### src/rtl/muldiv_engine.sv
// Iterative signed 32x32 multiply (radix-2 Booth) and signed restoring divide.
// One iteration per cycle; results land in hi/lo 33 edges after start is taken.
module muldiv_engine (
  input  logic        clk,
  input  logic        reset,
  input  logic        start,
  input  logic        op,
  input  logic [31:0] a_in,
  input  logic [31:0] b_in,
  output logic        busy,
  output logic        done,
  output logic [31:0] hi,
  output logic [31:0] lo,
  output logic        div_zero
);

  typedef enum logic [1:0] {IDLE, MULT, DIV, DONE} state_e;

  state_e      state_q, state_d;
  logic [31:0] m_q;       // multiplicand, or divisor magnitude
  logic [31:0] acc_q;     // Booth accumulator, or partial remainder
  logic [31:0] mq_q;      // multiplier, or dividend/quotient shift register
  logic        q1_q;
  logic [5:0]  cnt_q;
  logic        op_q, qneg_q, rneg_q, dz_q, done_q;
  logic [31:0] hi_q, lo_q;

  logic        accept;
  logic [32:0] booth_sum;
  logic [32:0] div_shift;
  logic [31:0] div_diff;
  logic        div_ok;
  logic [31:0] a_mag, b_mag;
  logic [31:0] quot_fix, rem_fix;

  assign accept = start && !done_q;
  assign a_mag  = a_in[31] ? (~a_in + 32'd1) : a_in;
  assign b_mag  = b_in[31] ? (~b_in + 32'd1) : b_in;

  // 33-bit sum keeps the true sign so a multiplicand of 0x80000000 cannot overflow
  always_comb begin
    booth_sum = {acc_q[31], acc_q};
    case ({mq_q[0], q1_q})
      2'b01:   booth_sum = {acc_q[31], acc_q} + {m_q[31], m_q};
      2'b10:   booth_sum = {acc_q[31], acc_q} - {m_q[31], m_q};
      default: booth_sum = {acc_q[31], acc_q};
    endcase
  end

  // A set bit 32 in the shifted remainder always exceeds the divisor
  assign div_shift = {acc_q, mq_q[31]};
  assign div_ok    = div_shift[32] || (div_shift[31:0] >= m_q);
  assign div_diff  = div_shift[31:0] - m_q;

  assign quot_fix = qneg_q ? (~mq_q + 32'd1) : mq_q;
  assign rem_fix  = rneg_q ? (~acc_q + 32'd1) : acc_q;

  always_ff @(posedge clk) begin
    if (reset) state_q <= IDLE;
    else       state_q <= state_d;
  end

  always_comb begin
    state_d = state_q;
    case (state_q)
      IDLE: if (accept) state_d = op ? DIV : MULT;
      MULT: if (cnt_q == 6'd31) state_d = DONE;
      DIV:  if (dz_q || cnt_q == 6'd31) state_d = DONE;
      DONE: state_d = IDLE;
      default: state_d = IDLE;
    endcase
  end

  always_ff @(posedge clk) begin
    if (reset) begin
      m_q    <= '0;
      acc_q  <= '0;
      mq_q   <= '0;
      q1_q   <= 1'b0;
      cnt_q  <= '0;
      op_q   <= 1'b0;
      qneg_q <= 1'b0;
      rneg_q <= 1'b0;
      dz_q   <= 1'b0;
      done_q <= 1'b0;
      hi_q   <= '0;
      lo_q   <= '0;
    end else begin
      done_q <= 1'b0;
      case (state_q)
        IDLE: if (accept) begin
          op_q   <= op;
          cnt_q  <= '0;
          acc_q  <= '0;
          q1_q   <= 1'b0;
          dz_q   <= op && (b_in == '0);
          qneg_q <= a_in[31] ^ b_in[31];
          rneg_q <= a_in[31];
          m_q    <= op ? b_mag : a_in;
          mq_q   <= op ? a_mag : b_in;
        end
        MULT: begin
          acc_q <= booth_sum[32:1];
          mq_q  <= {booth_sum[0], mq_q[31:1]};
          q1_q  <= mq_q[0];
          cnt_q <= cnt_q + 6'd1;
        end
        DIV: if (!dz_q) begin
          acc_q <= div_ok ? div_diff : div_shift[31:0];
          mq_q  <= {mq_q[30:0], div_ok};
          cnt_q <= cnt_q + 6'd1;
        end
        DONE: begin
          dz_q <= 1'b0;
          if (!dz_q) begin
            done_q <= 1'b1;
            hi_q   <= op_q ? rem_fix  : acc_q;
            lo_q   <= op_q ? quot_fix : mq_q;
          end
        end
        default: ;
      endcase
    end
  end

  // Divide-by-zero reports from inside DONE; normal completion reports after it
  always_comb begin
    busy     = (state_q != IDLE) && !(state_q == DONE && dz_q);
    div_zero = (state_q == DONE) && dz_q;
    done     = done_q || div_zero;
    hi       = hi_q;
    lo       = lo_q;
  end

endmodule

### config.mk
export PLATFORM = asap7
export DESIGN_NAME = muldiv_engine
export DESIGN_NICKNAME = d
export VERILOG_FILES = /design/src/rtl/muldiv_engine.sv
export SDC_FILE = /design/constraint.sdc
export NUM_CORES = 1
export LEC_CHECK = 0
export BUFFER_PORTS_ARGS = -buffer_cell BUFx2_ASAP7_75t_R
export CORE_AREA = 1 1 21.7 21.9
export CORNER = WC
export DETAILED_ROUTE_END_ITERATION = 10
export DIE_AREA = 0 0 22.7 22.9
export GPL_TIMING_DRIVEN = 0
export PLACE_DENSITY = 0.86
export SLEW_MARGIN = 30
export SYNTH_ARGS = -nofsm -noshare
export SYNTH_HDL_FRONTEND = slang
export SYNTH_SLANG_ARGS = --single-unit
export TNS_END_PERCENT = 30
### constraint.sdc
# times in ps, capacitances in fF
create_clock -name clk -period 2940 [get_ports clk]
set_input_delay 882 -clock clk [delete_from_list [all_inputs] [get_ports clk]]
set_output_delay 882 -clock clk [all_outputs]
set_load 5 [all_outputs]
# After elaboration in Yosys (flattened, before gate mapping)
# Cells that the tools add are included.
[classes]
add_sub_neg = 8
magnitude_cmp = 1
n_eq_ne = 11
mux = 29
n_bitwise = 7
reduce_logical = 23
[ops]
columns = ["op", "count"]
rows = [
  ["32-bit 2-to-1 mux", 13],
  ["32-bit case mux with 3 select lines", 2],
  ["32-bit by 1-bit adder with 32-bit output, second input constant", 4],
  ["32-bit NOT", 4],
  ["33-bit case mux with 2 select lines", 1],
  ["32-bit by 32-bit adder with 33-bit output", 1],
  ["32-bit by 32-bit subtractor with 33-bit output", 1],
  ["32-bit greater-or-equal comparator", 1],
  ["32-bit logical NOT", 1],
  ["32-bit subtractor", 1],
  ["6-bit case mux with 3 select lines", 1],
  ["6-bit 2-to-1 mux", 2],
  ["2-bit 2-to-1 mux", 4],
  ["2-bit != test, second input constant", 4],
  ["2-bit case mux with 4 select lines", 1],
  ["2-bit AND reduction", 4],
  ["6-bit by 1-bit adder with 6-bit output, second input constant", 1],
  ["2-bit equality test, second input constant", 3],
  ["6-bit by 5-bit equality test with 1-bit output, second input constant", 1],
  ["3-bit AND reduction", 2],
  ["2-bit nonzero test", 3],
  ["2-bit by 1-bit equality test with 1-bit output, second input constant", 2],
  ["1-bit logical AND", 4],
  ["1-bit case mux with 2 select lines", 2],
  ["10 further kinds", 16],
]
[word_totals]
register_bits = 174
inputBits = 68
word_cells = 93

# Longest topological paths before layout
# Gate-level depths: netlist of the first run.
[depth]
word_depth = 6
depth_mapped = 18
depth_no_buf = 15

# Least setup slack after synthesis of the first run
# No wires, ideal clock.
[synth_timing]
kind = "input port to flip-flop"
startpoint = "in a_in[4]"
endpoint = "reg mq_q[26]"
arrival_ps = 1626.5
path_slack_ps = 1305.0
cell_stages = 13
path_cell_list = "OR5x1 OR5x1 OR4x1 OR4x1 OR3x1 OR4x1 BUFx2 NAND2x1 XNOR2x2 AND3x1 OR4x1 OA211x2 BUFx2"
[synth_between]
elab_chain_len = 6
[synth_lines]
columns = ["item", "line", "rtl"]
rows = [
  ["start: declaration", "8", "input logic [31:0] a_in,"],
  ["32-bit NOT", "37", "assign a_mag = a_in[31] ? (~a_in + 32'd1) : a_in;"],
  ["32-bit by 1-bit adder with 32-bit output", "37", ""],
  ["32-bit 2-to-1 mux", "37", ""],
  ["32-bit 2-to-1 mux", "100", "mq_q <= op ? a_mag : b_in;"],
  ["32-bit 2-to-1 mux", "91", "IDLE: if (accept) begin"],
  ["32-bit case mux with 3 select lines", "90", "case (state_q)"],
  ["end signal: assignment", "100", ""],
  ["end signal: assignment", "104", "mq_q <= {booth_sum[0], mq_q[31:1]};"],
  ["end signal: assignment", "110", "mq_q <= {mq_q[30:0], div_ok};"],
  ["end: declaration", "22", "logic [31:0] mq_q;"],
]
# No other way between the ends. The select of a mux whose other input is x is not followed.
# A chain may end at the register's enable or synchronous reset.

# Worst setup path after layout of the first run
# Ends and elaborated chain as after synthesis.

==> reports/results.tsv, run 1 <==
stage	metric	value	unit
timing	hold_violations	0	
timing	period_share	54.2	%
detailed_routing	wl_per_cell	2.94	um
synth	syn_area	275	um^2
clock_network	cts.htree.levels	4	
die	io_pins	135	
power	ir_drop	0.000573	V
synth	syn_avg_cell_area	0.116	um^2
clock_network	cts_made_buffers	17	
layout	final_cell_area	297	um^2
synth	ys_seq_area_share	18.4	%
clock_network	cts_hold_buf	0	
grt	grt_max_degree	19	
timing	final_max_slew_viol_count	0	
critical_path	rr_worst_depth	18	
clock_network	clkLatencyLatePin	147	ps
clock_network	clk_pin_slew	29	ps
power	power_leakage	3.76	uW
synth	synth-seq-cells	174	
detailed_routing	first_pass_iters	4	
grt	grt_overflow	0	
detailed_routing	wl_m2	2.42	mm
synth	ys_types	40	
layout	utilization	69.2	%
clock_network	ctsResizeCount	0	
die	die_area	520	um^2
hold_path	hp-start	lo[20]	
synth	yosys-top-cells-area	DFFHQNx1 18%, XNOR2x2 13%, BUFx2 7.6%	
die	fp.dieW	22.7	um
detailed_routing	wl_m4	1.38	mm
detailed_routing	vias	23800	
timing	rsz0062_at_grt	false	
critical_path	cp.required	3070	ps
layout	diodes	0	
timing	slew_headroom	39.8	%
detailed_routing	ant_nets	0	
layout	drive_above_1_share	49.1	%
critical_path	crit_fanout	9	
critical_path	r2r_setup_slack	1908	ps
timing	finalSetupViolCount	0	
clock_network	cts_max_path_buffers	2	
detailed_routing	drc	0	
timing	worst_pin_slew	193	ps
clock_network	cts_setup_buffers	0	
timing	max_clock_freq	0.628	GHz
hold_path	hold_class	reg -> reg	
power	powerDensity	1100	mW/mm^2
hold_path	hold_path_end	lo[20]	
hold_path	hold_depth	2	
detailed_routing	wl_m3	3.75	mm
synth	netlist_instances	2376	
detailed_routing	vias_per_cell	8.85	
layout	nNetsFinal	2597	
synth	syn-num-nets	2447	
timing	fin_skew	13.8	ps
timing	period_minus_slack	1593	ps
critical_path	rr_endpoint	acc_q[18]	
die	core_area	429	um^2
placed_design	port-buffer-count	131	
placed_design	dpl_cell_area	289	um^2
placed_design	place.gp.congestion	0.678	
synth	synth_top_area_cell	DFFHQNx1	
synth	synth_top_area_share	18.4	%
flow_run	maxCapViolCount	0	
placed_design	dpl.hpwl	6.21	mm
detailed_routing	wl	7.92	mm
clock_network	cts_sinks	174	
die	die_h	22.9	um
die	initial_utilization	64.1	%
status	status	finished clean	
layout	syn2layout_area_growth	7.98	%
clock_network	cts_root_buf	BUFx4	
grt	grt_pass1_wl	11.5	mm
timing	fin_setup_tns	0	ps
critical_path	worst-setup-path-type	in -> reg	
critical_path	end_kind	flop	
detailed_routing	drtIter0Drc	682	
synth	yosys_warnings	1	
critical_path	r2r_start	mq_q[0]	
critical_path	arrival	1723	ps
grt	grt_pass1_vias	21000	
clock_network	cts_tree	done	
die	placementRows	77	
critical_path	startpoint_type	input port	
grt	grtUsageTotal	17.9	%
## how the worst max path moves through the flow
stage / startpoint / end / slack (ps) / cells after the start
floorplan: a_in[4] / mq_q[26] / 1305 / 13
finish: a_in[4] / mq_q[26] / 1347 / 14
CTS: a_in[3] / mq_q[26] / 1363 / 14
detailed placement: a_in[3] / mq_q[26] / 1227 / 14
global placement: a_in[4] / mq_q[26] / 1230 / 14
global route: a_in[4] / mq_q[26] / 1349 / 14
## placed cells by master (no fill, tap or decap), types with 38 or more instances in the layout
cell      instances
OAI21x1          71
BUFx2           418
AND2x2          129
MAJx2            38
OR2x2            69
DFFHQNx1        174
XNOR2x2         223
AND3x1           85
XOR2x2           38
OR3x1           129
OA21x2           98
INVx1           190
AO21x1          187
NOR2x1           61
NAND2x1         125
OA211x2         172
## routing by layer
layer	GRT usage, %	part of all wire, %	up-vias
M1	-	-	8542
M2	38.5	31	12600
M3	35.5	47	2335
M4	7.88	17	324
M5	5.58	4.6	6
M6	0.0121	0.051	2
M7	0.0321	0.013	-
## power breakdown
group	switching [uW]	total (uW)	leakage (uW)	internal, uW
Clock	26.0	54.3	0.121	28.2
Sequential	5.52	69.9	0.466	63.9
Combinational	99.0	202	3.17	100
Total	130	327	3.76	192
## cell usage after synthesis, drive strengths merged
| cell | n |
|---|---|
| XOR2 | 38 |
| DFFHQN | 174 |
| INV | 190 |
| AND2 | 129 |
| FA | 3 |
| NAND3 | 8 |
| AOI211 | 26 |
| AO21 | 187 |
| AND5 | 12 |
| OR2 | 69 |
| NOR3 | 6 |
| MAJ | 38 |
| OAI22 | 31 |
| AO222 | 1 |
| OA22 | 7 |
| OA31 | 5 |
| AO31 | 5 |
| OA21 | 98 |
| NOR2 | 61 |
| AO32 | 25 |
| AOI221 | 7 |
| AOI22 | 4 |
| OA222 | 1 |
| AND4 | 37 |
| OR3 | 129 |
| AO221 | 27 |
| AO22 | 19 |
| OA211 | 172 |
| BUF | 290 |
| AND3 | 85 |
| OA33 | 3 |
| AOI21 | 28 |
| OR4 | 27 |
| OR5 | 11 |
| OAI21 | 71 |
| NAND2 | 125 |
| XNOR2 | 223 |
| AO211 | 4 |
## registers in the layout, summed over array words and instances (netlist names)
name / flops
acc_q: 32
hi: 32
lo: 32
m_q: 32
mq_q: 32
cnt_q: 6
state_q: 2
done_q: 1
dz_q: 1
op_q: 1
q1_q: 1
qneg_q: 1
rneg_q: 1
## critical path, cell delays in order
cell	delay (ps)
BUFx2	32
OR5x1	101
OR5x1	97
OR4x1	93
OR4x1	82
OR3x1	67
OR4x1	64
BUFx2	50
NAND2x1	26
XNOR2x2	57
AND3x1	25
OR4x1	58
OA211x2	55
BUFx2	31
## cell families after synthesis
logic type / share of synthesized area (%)
buffers and inverters: 10.7
AOI/OAI and AO/OA: 30.3
adders and majority gates: 2.04
and+or+nand+nor: 23.3
xor gates and xnor gates: 15.2
DFF: 18.4
## final cells by class
| class | instances | area [um^2] |
|---|---|---|
| multi-input combinational | 1722 | 195 |
| fill | 2250 | 132 |
| sequential | 174 | 50.7 |
| buffer | 290 | 21.2 |
| timing repair buffer | 131 | 9.55 |
| inverter | 190 | 8.31 |
| tap | 154 | 4.49 |
| clock buffer | 20 | 4.45 |
| clock inverter | 11 | 3.46 |
## through the flow
step                hold slack (ps)  setup WS, ps  total power, uW  instances
global placement               97.8          1230              267       2661
CTS                             101          1363              322       2692
floorplan                      90.9          1305              243       2376
finish                         99.1          1347              327       2692
global route                    103          1349              333       2692
detailed placement              100          1227              270       2661
Note: power is estimated with default switching activity, not from simulation.
==> run 2: changes to the inputs <==
--- a/config.mk
+++ b/config.mk
@@ -5,13 +5,14 @@
 export SDC_FILE = /design/constraint.sdc
 export NUM_CORES = 1
 export LEC_CHECK = 0
+export ABC_AREA = 1
 export BUFFER_PORTS_ARGS = -buffer_cell BUFx2_ASAP7_75t_R
-export CORE_AREA = 1 1 21.7 21.9
+export CORE_AREA = 1 1 22.3 22.5
 export CORNER = WC
 export DETAILED_ROUTE_END_ITERATION = 10
-export DIE_AREA = 0 0 22.7 22.9
+export DIE_AREA = 0 0 23.3 23.5
 export GPL_TIMING_DRIVEN = 0
-export PLACE_DENSITY = 0.86
+export PLACE_DENSITY = 0.84
 export SLEW_MARGIN = 30
 export SYNTH_ARGS = -nofsm -noshare
 export SYNTH_HDL_FRONTEND = slang
==> constraint.sdc (replaced) <==
# times in ps, capacitances in fF
create_clock -name clk -period 1610 [get_ports clk]
set_input_delay 483 -clock clk [delete_from_list [all_inputs] [get_ports clk]]
set_output_delay 483 -clock clk [all_outputs]
set_load 5 [all_outputs]
==> run 2 against run 1 <==
Net effect: die area is 5.3% higher; sequential power is 140% higher; via count is 1.4% lower; largest power group unchanged.
==> reports/results.tsv, run 2 <==
stage	metric	value	unit	change
detailed_routing	vias_per_cell	8.10		-8.5%
placed_design	dpl.cell_count	2870		+7.9%
synth	syn_avg_cell_area	0.109	um^2	-5.5%
clock_network	clk_pin_slew	22	ps	-7 ps
die	initial_utilization	62.4	%	-1.8 points
synth	ys_types	40		unchanged
synth	syn-num-nets	2651		+8.3%
timing	whs	94.5	ps	-4.59 ps
layout	finalNonFillerCells	2902		+7.8%
clock_network	cts_setup_buffers	0		unchanged
clock_network	clkLatencyLatePin	121	ps	-26 ps
detailed_routing	drc	0		unchanged
synth	async_reset_ff_share	0	%	unchanged
grt	grt_pass1_vias	21200		+1.2%
placed_design	dpl.hpwl	6.25	mm	+0.65%
timing	final_max_slew_viol_count	0		unchanged
power	p_total	1200	uW	+270%
layout	drive_above_1_share	31.6	%	-17 points
clock_network	cts_sinks	174		unchanged
timing	finalSetupViolCount	0		unchanged
synth	yosys-top-cells-area	DFFHQNx1 18%, AOI21x1 10%, AO21x1 10%		
detailed_routing	vias	23500		-1.4%
die	placementRows	79		+2.6%
grt	grt_max_degree	19		unchanged
timing	fin_skew	10.3	ps	-3.52 ps
synth	synth_top_area_share	18.0	%	-0.47 points
detailed_routing	ant_nets	0		unchanged
synth	ys_seq_area_share	18.0	%	-0.47 points
timing	max_clock_freq	0.985	GHz	
flow_run	maxCapViolCount	0		unchanged
critical_path	arrival	1104	ps	-619 ps
critical_path	startpoint_type	input port		
clock_network	cts_root_buf	BUFx8		
synth	synth_top_area_cell	DFFHQNx1		
clock_network	cts_tree	done		
clock_network	ctsResizeCount	0		unchanged
synth	yosys_warnings	1		unchanged
timing	worst_pin_slew	174	ps	-18.3 ps
layout	mostFrequentLayoutCells	350 x INVx1, 326 x AO21x1, 281 x BUFx2, 247 x AOI21x1, 246 x NAND2x1		
clock_network	cts_max_path_buffers	2		unchanged
critical_path	end_kind	flop		
placed_design	place.gp.congestion	0.686		+1.3%
timing	period_minus_slack	1015	ps	
critical_path	worst-setup-path-type	in -> reg		
synth	synth-seq-cells	174		unchanged
detailed_routing	wl	7.63	mm	-3.7%
critical_path	r2r_setup_slack	628	ps	-1281 ps
detailed_routing	first_pass_iters	4		unchanged
timing	fin_setup_tns	0	ps	unchanged
placed_design	port-buffer-count	132		+0.76%
die	die_area	548	um^2	+5.3%
die	die_h	23.5	um	+2.6%
synth	netlist_instances	2580		+8.6%
synth	syn_area	282	um^2	+2.6%
hold_path	hold_class	reg -> reg		
critical_path	crit_fanout	6		-3
grt	grt_pass1_wl	11.4	mm	-1.0%
die	io_pins	135		unchanged
clock_network	cts.htree.levels	4		unchanged
synth	synthMostInstantiatedCell	INVx1		
timing	hold_violations	0		unchanged
timing	period_share	63.0	%	
power	powerDensity	3910	mW/mm^2	+260%
status	status	finished clean		
timing	slew_headroom	45.5	%	+5.7 points
power	power_leakage	3.68	uW	-2.2%
die	core_area	453	um^2	+5.6%
layout	nNetsFinal	2802		+7.9%
timing	rsz0062_at_grt	false		
power	ir_drop	0.00187	V	+230%
layout	syn2layout_area_growth	8.47	%	
layout	final_common_cell	INVx1		
synth	synth.cells.most_frequent	350 x INVx1, 326 x AO21x1, 247 x AOI21x1, 246 x NAND2x1, 190 x NOR2x1		
layout	fill_cells	2365		+5.1%
detailed_routing	drtIter0Drc	525		-23%
detailed_routing	wl_per_cell	2.63	um	-11%
clock_network	cts_hold_buf	0		unchanged
critical_path	cp.required	1699	ps	-1371 ps
layout	diodes	0		unchanged
die	fp.dieW	23.3	um	+2.6%
grt	grtUsageTotal	16.6	%	-1.3 points
grt	grt_overflow	0		unchanged
clock_network	cts_made_buffers	17		unchanged
synth	synthFlopType	DFFHQNx1		
## run 2: cell types whose count changed in the layout (fill, tap and decap cells not counted), sizes merged, moves of 129 or more
cell,delta
AO21,+139
AOI21,+219
INV,+165
NAND2,+129
NOR2,+134
OA211,-163
XNOR2,-171
## run 2: critical path, cell delays in order
cell     delay, ps
BUFx2           33
NOR2x1          31
AND2x2          39
AND3x1          53
AND3x1          55
NAND2x1         27
NOR2x1          38
AND3x1          80
NAND2x1         39
NOR2x1          43
NAND3x1         36
NAND2x1         25
XOR2x2          46
AOI21x1         28
OA21x2          41
## run 2: power by group
part,internal [uW],switching [uW],total [uW]
sequential,149,19.1,169
combinational,381,520,905
clock,73.0,51.0,124
total,604,590,1200
## run 2: metal layers
metal	part of all wire, %	GRT usage (%)	vias to the layer above	routed length, um
M7	0	0	-	0
M6	0.013	0	0	1
M5	3.5	4.08	6	270
M4	16	5.59	212	1200
M3	49	34.5	1976	3770
M2	31	36.6	12500	2390
M1	-	-	8768	-
## run 2: cells by family after synthesis
kind of cell | share of synthesized area (%)
xor+xnor | 11.3
fa+ha+maj | 0.775
flops | 18.0
buf+inv | 9.80
simple gates | 24.6
compound gates | 35.6
## run 2: cell type report
type	instances	area, um^2	area share [%]
buffer	160	12.1	3.96
clock buffer	21	6.46	2.11
clock inverter	11	3.21	1.05
inverter	354	15.5	5.08
multi-input combinational	1892	204	66.6
sequential	174	50.7	16.6
tap	158	4.61	1.50
timing repair buffer	132	9.62	3.14
## run 2: per-stage QoR
stage	setup slack, ps	utilization [%]	instance area [um^2]
after CTS	609	67.6	306
after floorplan	599	-	282
after detailed placement	493	65.5	296
after global routing	589	67.6	306
after global placement	498	65.5	296
final	595	67.6	306
## run 2: path summary, 6_finish.rpt
| check | start | to | cells after the start |
|---|---|---|---|
| min | cnt_q[1] | cnt_q[1] | 1 |
| min reg2reg | cnt_q[1] | cnt_q[1] | 1 |
| max reg2reg | mq_q[0] | acc_q[31] | 21 |
| max | a_in[0] | mq_q[26] | 15 |
==> run 3: changes to the inputs <==
--- a/config.mk
+++ b/config.mk
@@ -7,12 +7,12 @@
 export LEC_CHECK = 0
 export ABC_AREA = 1
 export BUFFER_PORTS_ARGS = -buffer_cell BUFx2_ASAP7_75t_R
-export CORE_AREA = 1 1 22.3 22.5
+export CORE_AREA = 1 1 23.4 23.6
 export CORNER = WC
 export DETAILED_ROUTE_END_ITERATION = 10
-export DIE_AREA = 0 0 23.3 23.5
+export DIE_AREA = 0 0 24.4 24.6
 export GPL_TIMING_DRIVEN = 0
-export PLACE_DENSITY = 0.84
+export PLACE_DENSITY = 0.8
 export SLEW_MARGIN = 30
 export SYNTH_ARGS = -nofsm -noshare
 export SYNTH_HDL_FRONTEND = slang
==> constraint.sdc (replaced) <==
# times in ps, capacitances in fF
create_clock -name clk -period 875 [get_ports clk]
set_input_delay 262.5 -clock clk [delete_from_list [all_inputs] [get_ports clk]]
set_output_delay 262.5 -clock clk [all_outputs]
set_load 5 [all_outputs]
==> run 3 against run 2 <==
Net effect: worst setup slack lost 560 ps; first-iteration DRC count grew 0.76%; via count shrank 1.7%; core utilization shrank 6.2 points; power grew 83%; hold slack lost 1.5 ps; final cell count grew 0.41%; clock power grew 85%; critical endpoint is now mq_q[0]; largest cell class unchanged.
==> reports/results.tsv, run 3 (synthesis gave the netlist of run 2 again) <==
stage	metric	value	unit	change
critical_path	end_kind	flop		
die	fp.dieW	24.4	um	+4.7%
placed_design	dp_slack	-60.0	ps	-553 ps
detailed_routing	vias	23100		-1.7%
placed_design	place.gp.congestion	0.661		-3.7%
critical_path	critPathBufInv	5		+4
critical_path	critPathMaxStageDelay	102	ps	+21 ps
grt	grt_util_m3	31.4	%	-3.1 points
timing	max_clock_freq	1.19	GHz	
die	io_pins	135		unchanged
layout	drive_above_1_share	31.7	%	+0.10 points
critical_path	crit_slowest_cell	DFFHQNx1		
detailed_routing	wl_per_cell	2.58	um	-1.7%
power	switching_share	49.4	%	+0.14 points
clock_network	cts_max_path_buffers	2		unchanged
timing	rsz0062_at_grt	false		
clock_network	cts_tree	done		
power	seqPwrFrac	14.1	%	about the same
grt	grt_overflow	0		unchanged
critical_path	startpoint_type	flop		
detailed_routing	wl_m3	3.74	mm	-0.77%
timing	worst_pin_slew	158	ps	-16.2 ps
timing	fin_skew	17.5	ps	+7.17 ps
timing	period_minus_slack	843	ps	
grt	busiest_layer	M2		
detailed_routing	first_pass_iters	4		unchanged
timing	finalSetupViolCount	0		unchanged
detailed_routing	wl_m4	1.16	mm	-3.3%
clock_network	cts_hold_buf	0		unchanged
critical_path	r2r_setup_slack	32	ps	-595 ps
flow_run	maxCapViolCount	0		unchanged
timing	whs	93.0	ps	-1.50 ps
clock_network	clkLatencyLatePin	128	ps	+6 ps
grt	grt_pass1_wl	11.3	mm	-0.78%
detailed_routing	wl	7.53	mm	-1.3%
clock_network	clk_pin_slew	24	ps	+2 ps
critical_path	cp_top_family	compound AO/OA/AOI/OAI gates		
clock_network	cts.htree.levels	4		unchanged
power	clkPwrFrac	10.4	%	about the same
clock_network	cts_sinks	174		unchanged
detailed_routing	drc	0		unchanged
power	power_leakage	3.68	uW	+0.11%
clock_network	cts_made_buffers	17		unchanged
power	powerDensity	7130	mW/mm^2	+82%
layout	final_common_cell	INVx1		
die	initial_utilization	56.3	%	-6.0 points
layout	final_cell_area	308	um^2	+0.54%
grt	grt_pass1_vias	20900		-1.5%
detailed_routing	ant_nets	0		unchanged
clock_network	cts_root_buf	BUFx8		
layout	nNetsFinal	2806		+0.14%
timing	period_share	96.3	%	
hold_path	hold_class	reg -> reg		
critical_path	worst-setup-path-type	reg -> reg		
timing	setup_ws	32.3	ps	-563 ps
power	p_switching	1080	uW	+84%
placed_design	dpl.hpwl	6.34	mm	+1.4%
layout	diodes	0		unchanged
layout	syn2layout_area_growth	9.06	%	
layout	mostFrequentLayoutCells	350 x INVx1, 326 x AO21x1, 283 x BUFx2, 247 x AOI21x1, 246 x NAND2x1		
critical_path	path_cells	INVx1, NOR2x1, FAx1, INVx1, NOR2x1, OAI22x1, OAI21x1, AOI21x1, OAI21x1, AOI21x1, OAI21x1, AOI21x1, INVx1, BUFx2, BUFx3, AOI211x1, AOI211x1		
grt	grtUsageTotal	15.1	%	-1.5 points
die	core_area	501	um^2	+11%
status	status	finished clean		
critical_path	arrival	939	ps	-165 ps
placed_design	dpl_cell_area	297	um^2	about the same
power	p_total	2200	uW	+83%
detailed_routing	vias_per_cell	7.93		-2.1%
layout	utilization	61.4	%	-6.2 points
grt	gr-usage-m2	34.0	%	-2.6 points
die	die_h	24.6	um	+4.7%
die	placementRows	83		+5.1%
grt	gr-usage-m4	5.13	%	-0.46 points
power	combPwrFrac	75.5	%	about the same
power	ir_drop	0.00262	V	+40%
power	p_int	1110	uW	+83%
timing	slew_headroom	50.6	%	+5.1 points
grt	grt_max_degree	22		+3
die	die_area	600	um^2	+9.6%
timing	hold_violations	0		unchanged
detailed_routing	drtIter0Drc	529		+0.76%
placed_design	port-buffer-count	132		unchanged
detailed_routing	wl_m2	2.45	mm	+2.7%
critical_path	crit_fanout	10		+4
timing	final_max_slew_viol_count	0		unchanged
critical_path	cp.required	971	ps	-727 ps
## run 3: cell types whose count changed in the layout (fill, tap and decap cells not counted), sizes merged
cell     delta
BUF         +1
INV         -2
CKINVDC     +5
## run 3: what timing repair did
| item | in CTS | in global routing |
|---|---|---|
| setup buffers | 0 | 5 |
| gates resized for setup | 2 | 3 |
| setup endpoints to repair | 17 | 21 |
| hold endpoints to repair | 0 | 0 |
| pin swaps | 0 | 2 |
## run 3: per-layer routing
| layer | vias up | part of all wire, % |
|---|---|---|
| M7 | - | 0 |
| M6 | 0 | 0 |
| M5 | 0 | 2.4 |
| M4 | 189 | 15 |
| M3 | 1820 | 50 |
| M2 | 12300 | 33 |
| M1 | 8775 | - |
## run 3: worst paths after layout
kind / from / endpoint / depth (start not counted)
worst min-delay path: cnt_q[1] / cnt_q[1] / 1
worst max-delay path: mq_q[31] / mq_q[0] / 17
worst max register to register: mq_q[31] / mq_q[0] / 17
worst min register to register: cnt_q[1] / cnt_q[1] / 1
## run 3: power by group through the flow
stage	combinational, uW	sequential (uW)	clock, uW
after CTS	1630	309	229
final	1660	310	229
after global routing	1710	312	236
after global placement	1600	316	0
after detailed placement	1620	316	0
after floorplan	1410	310	0
## run 3: stage by stage
| step | cells | TNS (ps) |
|---|---|---|
| 6_report | 2914 | 0 |
| 2_1_floorplan | 2580 | 0 |
| 3_3_place_gp | 2878 | -368 |
| 3_5_place_dp | 2878 | -538 |
| 4_1_cts | 2909 | 0 |
| 5_1_grt | 2914 | 0 |
## run 3: cell type report
type,count,area (um^2)
tap,166,4.84
buffer,159,12.1
clock inverter,14,4.99
multi-input combinational,1892,204
sequential,174,50.7
clock buffer,18,5.74
inverter,354,15.5
timing repair buffer,137,9.99
fill,2613,193
